**src/rtl/tg_pkg.sv**
```systemverilog
// Shared types and constants for the traffic/config sequencer.
// FSM encoding, LFSR polynomial, drain quiet length, clog2 helper.
package tg_pkg;

  typedef enum logic [2:0] {
    ST_IDLE  = 3'd0,
    ST_INIT  = 3'd1,
    ST_FILL  = 3'd2,
    ST_DRAIN = 3'd3,
    ST_GAP   = 3'd4,
    ST_DONE  = 3'd5
  } tg_state_e;

  localparam logic [15:0] TG_LFSR_POLY   = 16'hB400;
  localparam int          TG_DRAIN_QUIET = 2;

  function automatic int clog2(input int n);
    int r;
    r = 0;
    while ((1 << r) < n) r++;
    return r;
  endfunction

endpackage

```
**src/rtl/lfsr16_gen.sv**
```systemverilog
// 16-bit right-shifting Galois LFSR with seed load and advance enable.
// A zero seed is replaced by 1 so the register never locks up.
module lfsr16_gen
  import tg_pkg::*;
(
  input  logic        clk,
  input  logic        reset,
  input  logic        load,
  input  logic [15:0] seed,
  input  logic        advance,
  output logic [15:0] value
);

  logic [15:0] value_q, value_d;
  logic [15:0] seed_nz;

  assign seed_nz = (seed == 16'h0) ? 16'h0001 : seed;

  always_comb begin
    value_d = value_q;
    if (load) begin
      value_d = seed_nz;
    end else if (advance) begin
      value_d = (value_q >> 1) ^ (value_q[0] ? TG_LFSR_POLY : 16'h0);
    end
  end

  always_ff @(posedge clk) begin
    if (reset) value_q <= seed_nz;
    else       value_q <= value_d;
  end

  assign value = value_q;

endmodule

```
**src/rtl/generador_trafico.sv**
```systemverilog
// Traffic/config sequencer: init pulse, LFSR burst, FIFO drain, done.
// TG_ROUND_ROBIN_DEST_EN selects round-robin destinations over LFSR ones.
module generador_trafico
  import tg_pkg::*;
#(
  parameter int          BITNUMBER = 8,
  parameter int          NUM_DEST  = 2,
  parameter int          DEST_LSB  = 4,
  parameter int          BURST_LEN = 16,
  parameter int          IDLE_GAP  = 16,
  parameter logic [15:0] LFSR_SEED = 16'hACE1,
  parameter int          UMBRAL_W  = 4
) (
  input  logic                 clk,
  input  logic                 reset,
  input  logic                 start,
  input  logic [UMBRAL_W-1:0]  cfg_MF,
  input  logic [UMBRAL_W-1:0]  cfg_VC,
  input  logic [UMBRAL_W-1:0]  cfg_D,
  input  logic                 Main_pause,
  input  logic [NUM_DEST-1:0]  D_can_pop,
  output logic                 init,
  output logic [UMBRAL_W-1:0]  Umbral_MF_prob,
  output logic [UMBRAL_W-1:0]  Umbral_VC_prob,
  output logic [UMBRAL_W-1:0]  Umbral_D_prob,
  output logic                 push,
  output logic [BITNUMBER-1:0] data_in,
  output logic [NUM_DEST-1:0]  pop_D,
  output logic                 busy,
  output logic                 done,
  output logic [15:0]          sent_count
);

  localparam int          DW         = clog2(NUM_DEST);
  localparam logic [15:0] BURST_MAX  = 16'(BURST_LEN);
  localparam logic [15:0] GAP_LAST   =
    16'((IDLE_GAP == 0) ? 0 : IDLE_GAP - 1);
  localparam logic [1:0]  QUIET_LAST = 2'(TG_DRAIN_QUIET - 1);

  tg_state_e           state_q, state_d;
  logic [UMBRAL_W-1:0] mf_q, mf_d;
  logic [UMBRAL_W-1:0] vc_q, vc_d;
  logic [UMBRAL_W-1:0] d_q, d_d;
  logic [15:0]         sent_q, sent_d;
  logic [15:0]         gap_q, gap_d;
  logic [1:0]          quiet_q, quiet_d;
  logic [NUM_DEST-1:0] pop_q, pop_d;
  logic [15:0]         lfsr_value;
  logic [15:0]         word;
  logic [DW-1:0]       dest;
  logic                accept;
  logic                push_int;

  assign accept   = (state_q == ST_IDLE) && start;
  assign push_int = (state_q == ST_FILL) && !Main_pause
                    && (sent_q < BURST_MAX);

  lfsr16_gen u_lfsr (
    .clk     (clk),
    .reset   (reset),
    .load    (accept),
    .seed    (LFSR_SEED),
    .advance (push_int),
    .value   (lfsr_value)
  );

`ifdef TG_ROUND_ROBIN_DEST_EN
  logic [DW-1:0] ptr_q, ptr_d;

  always_comb begin
    ptr_d = ptr_q;
    if (accept) begin
      ptr_d = '0;
    end else if (push_int) begin
      ptr_d = (ptr_q == DW'(NUM_DEST - 1)) ? '0 : ptr_q + DW'(1);
    end
  end

  always_ff @(posedge clk) begin
    if (reset) ptr_q <= '0;
    else       ptr_q <= ptr_d;
  end

  assign dest = ptr_q;
`else
  assign dest = DW'(int'(lfsr_value[15 -: DW]) % NUM_DEST);
`endif

  always_comb begin
    word = lfsr_value;
    word[DEST_LSB +: DW] = dest;
  end

  assign data_in = BITNUMBER'(word);

  always_comb begin
    state_d = state_q;
    mf_d    = mf_q;
    vc_d    = vc_q;
    d_d     = d_q;
    sent_d  = sent_q;
    gap_d   = gap_q;
    quiet_d = quiet_q;
    pop_d   = '0;
    unique case (state_q)
      ST_IDLE: begin
        if (start) begin
          state_d = ST_INIT;
          mf_d    = cfg_MF;
          vc_d    = cfg_VC;
          d_d     = cfg_D;
          sent_d  = '0;
        end
      end
      ST_INIT: state_d = ST_FILL;
      ST_FILL: begin
        if (push_int) begin
          sent_d = sent_q + 16'd1;
          if (sent_q + 16'd1 == BURST_MAX) begin
            state_d = ST_DRAIN;
            quiet_d = '0;
          end
        end
      end
      ST_DRAIN: begin
        pop_d = D_can_pop;
        if (|D_can_pop) begin
          quiet_d = '0;
        end else if (quiet_q == QUIET_LAST) begin
          quiet_d = '0;
          gap_d   = '0;
          state_d = (IDLE_GAP == 0) ? ST_DONE : ST_GAP;
        end else begin
          quiet_d = quiet_q + 2'd1;
        end
      end
      ST_GAP: begin
        if (gap_q == GAP_LAST) state_d = ST_DONE;
        else                   gap_d   = gap_q + 16'd1;
      end
      ST_DONE: state_d = ST_IDLE;
      default: state_d = ST_IDLE;
    endcase
  end

  always_ff @(posedge clk) begin
    if (reset) begin
      state_q <= ST_IDLE;
      mf_q    <= '0;
      vc_q    <= '0;
      d_q     <= '0;
      sent_q  <= '0;
      gap_q   <= '0;
      quiet_q <= '0;
      pop_q   <= '0;
    end else begin
      state_q <= state_d;
      mf_q    <= mf_d;
      vc_q    <= vc_d;
      d_q     <= d_d;
      sent_q  <= sent_d;
      gap_q   <= gap_d;
      quiet_q <= quiet_d;
      pop_q   <= pop_d;
    end
  end

  assign init           = (state_q == ST_INIT);
  assign busy           = (state_q != ST_IDLE);
  assign done           = (state_q == ST_DONE);
  assign push           = push_int;
  assign pop_D          = pop_q;
  assign sent_count     = sent_q;
  assign Umbral_MF_prob = mf_q;
  assign Umbral_VC_prob = vc_q;
  assign Umbral_D_prob  = d_q;

endmodule
```
**config.mk**
```make
export PLATFORM = ihp-sg13g2
export DESIGN_NAME = generador_trafico
export DESIGN_NICKNAME = d
export VERILOG_FILES = /design/src/rtl/tg_pkg.sv /design/src/rtl/lfsr16_gen.sv /design/src/rtl/generador_trafico.sv
export SDC_FILE = /design/constraint.sdc
export NUM_CORES = 1
export LEC_CHECK = 0
export ABC_CLOCK_PERIOD_IN_PS = 2200
export BUFFER_PORTS_ARGS = -buffer_cell sg13g2_buf_2
export CAP_MARGIN = 20
export CORE_MARGIN = 18
export CORE_UTILIZATION = 39
export CTS_CLUSTER_SIZE = 5
export DETAILED_ROUTE_END_ITERATION = 10
export PLACE_DENSITY = 0.72
export SYNTH_ARGS = -nofsm -noshare
export SYNTH_HDL_FRONTEND = slang
export SYNTH_SLANG_ARGS = --single-unit
```
**constraint.sdc**
```tcl
create_clock -name clk -period 2.2 [get_ports clk]
set_clock_uncertainty 0.1 [all_clocks]
set_input_delay 0.33 -clock clk [delete_from_list [all_inputs] [get_ports clk]]
set_output_delay 0.33 -clock clk [all_outputs]
set_load 0.005 [all_outputs]
```
==> reports/metrics.cfg <==
[run_status]
status = complete, but fails checks
violations = fanout limit

[logic_synthesis]
synth.top_cell.area_share_pct = 57.14
syn-cell-area_um2 = 5744
ys_ff_latch = 67
syn_avg_cell_area_um2 = 17.00
synthDistinctLibCells = 29
synthTopCellsByArea = dfrbpq_1, nand2_1, a21oi_1, nor2_1, and2_1
ys_seq_area_share_pct = 57.14
synthFlopType = dfrbpq_1
synth_top_area_cell = dfrbpq_1
syn_inst = 338
yosysWarningCount = 1

[sta]
setup_tns_ps = 0
layout_min_cycle_time_ps = 1759
hold_viol = 0
drv_fanout = 1
finalSetupViolations = 0
final_max_slew_viol_count = 0
hold_ws_ps = 66.46
slew_headroom_pct = 85.81
fin_ws_ps = 440.9
rsz0062_at_grt = false
final.period_utilization_pct = 79.96
fmax_mhz = 568.5
timing_worst_slew_pin_value_ps = 355.8

[route]
wl_um = 9802
drc = 0
ant_nets = 0
num_vias = 2512
drt_iter0_drc = 141
viasPerCell = 5.169
dr.pass1.iters = 4
drt-wirelength-per-cell_um = 20.17

[clocking]
cts_buffers = 17
post_cts_resized = 0
cts.clk_slew.worst_paths_ps = 30
cts_buffer_depth = 2
postCtsHoldBufs = 0
clockRootBuffer = buf_4
post-cts-setup-buffers = 0
htree_levels = 4
cts_sinks = 67
cts_tree = built
clk_latency_ps = 330

[power]
p_per_area_nw_per_um2 = 383.7
power.total_mw = 2.732
seqPwrFrac_pct = 61.5
switchingPower_mw = 0.4469
power_leakage_nw = 474.9
sw_frac_of_total_pct = 16.36
p_comb_share_pct = 5.2
intPower_mw = 2.285
vdd_drop_max_uv = 16660
p_clk_share_pct = 33.3

[finish]
multi_input_area_um2 = 2188
final_layout_size_suffix_gt1_share_pct = 16.46
antenna_cells = 0
fillers = 808
register_area_um2 = 3282
nets = 493
area.growth.synth_to_final_pct = 23.97
design_area_um2 = 7122

[run]
drv_cap = 0

[global_route]
grt_pass1_vias = 2587
grt_max_degree = 17
grt-ovfl-total = 0
grt_usage_pct = 5.712
antenna_found_initial = 0
grt_pass1_wl_um = 15920

[floorplanning]
die_h_um = 157.4
pin_count = 60
num_tap_cells = 0
start_util_pct = 40.53
die_x_um = 157.4
dieArea_um2 = 24760
fp-row-count = 31
core-area_um2 = 14170

[placed_design]
postPlaceCellArea_um2 = 6659
routabilityCongestion = 0.4498
dp_slack_ps = 617.6
portBuffers = 59
hpwlAfterDp_um = 7629

[worst_setup_path]
required_ps = 1770
critPathCaptureType = primary output
worst_ep_arrival_time_ps = 1330
crit_path_start_kind = flip-flop
critPathKind = reg -> out
regToRegSetupSlack_ps = 600
cp_max_fo = 8

[min_path]
hold_class = in -> reg

-- cells by family (layout without fill, tap and decap cells) --
family	count (synthesis)	after routing	synth area share [%]
and+or+nand+nor	173	173	26.37
DFF	67	67	57.14
AOI/OAI and AO/OA	49	49	7.802
buffers and inverters	33	115	4.643
xor gates and xnor gates	13	13	3.285
muxes	2	2	0.6317
other	1	67	0.1263
-- cell type report --
class,instances,share of cell area (%)
clock inverters,13,0.9936
repair buffers,73,8.943
clock buffers,17,5.503
tie cells,67,6.828
flip-flops and latches,67,46.09
inverters,12,0.9172
multi-input cells,237,30.73
-- synth_stat cells (9+ instances only) --
| cell | count |
|---|---|
| inv_1 | 12 |
| nor3_1 | 9 |
| nand3_1 | 16 |
| o21ai_1 | 15 |
| a21oi_1 | 33 |
| and2_1 | 17 |
| nor2_1 | 27 |
| nand4_1 | 11 |
| nand2_1 | 59 |
| xor2_1 | 10 |
| buf_1 | 16 |
| dfrbpq_1 | 67 |
-- state kept, by name, summed over array words and instances, names as in the netlist --
register	cells
gap_q	16
sent_count	16
u_lfsr.value	16
Umbral_D_prob	4
Umbral_MF_prob	4
Umbral_VC_prob	4
state_q	3
pop_D	2
quiet_q	2
-- metal layers --
metal	up-vias	GRT usage (%)	routed length, um
Metal2	1068	15.16	5492
Metal5	-	0	0
Metal3	34	8.309	4118
Metal4	0	0.1668	192
Metal1	1410	-	-
-- path summary, 6_finish.rpt --
path,from,endpoint,depth (start not counted)
worst max-delay path,state_q[1]$_SDFFE_PP0P_,push,4
worst max register to register,sent_count[4]$_SDFFE_PP0P_,u_lfsr.value[3]$_SDFFE_PP0P_,6
worst min-delay path,cfg_MF[0],Umbral_MF_prob[0]$_SDFFE_PP0P_,3
worst min register to register,sent_count[13]$_SDFFE_PP0P_,sent_count[13]$_SDFFE_PP0P_,1
-- worst max-delay path, stage by stage, from the launching register on --
cell and delay (ps):
dfrbpq_1 260, inv_1 100, nor4_1 310, and4_1 240, buf_2 80
-- layout by cell type, fill, tap and decap left out, types with 3 or more instances in the layout --
cell,synthesis,layout
dfrbpq_1,67,67
tiehi,1,67
nand2_1,59,59
buf_2,1,59
a21oi_1,33,33
nor2_1,27,27
inv_1,12,25
and2_1,17,17
nand3_1,16,16
buf_8,2,16
o21ai_1,15,15
buf_1,16,14
nand4_1,11,11
xor2_1,10,10
nor3_1,9,9
nor4_1,8,8
and4_1,6,6
nand2b_1,6,6
nand3b_1,4,4
nor2_2,3,3
nor2b_1,3,3
xnor2_1,3,3
-- per-stage QoR --
step                      instances  util (%)
after detailed placement        456     46.98
after global routing            486     50.24
after CTS                       486     50.24
after global placement          456     46.98
after floorplan                 404         -
final                           486     50.24
-- power by group through the flow --
stage          Sequential, mW  Combinational [mW]  Clock (mW)
5_1_grt                  1.68               0.160       0.992
3_5_place_dp             1.70               0.140           0
6_report                 1.68               0.141       0.910
4_1_cts                  1.68               0.140       0.935
3_3_place_gp             1.70               0.138           0
2_1_floorplan            1.69              0.0904           0
(Power assumes the default switching activity.)
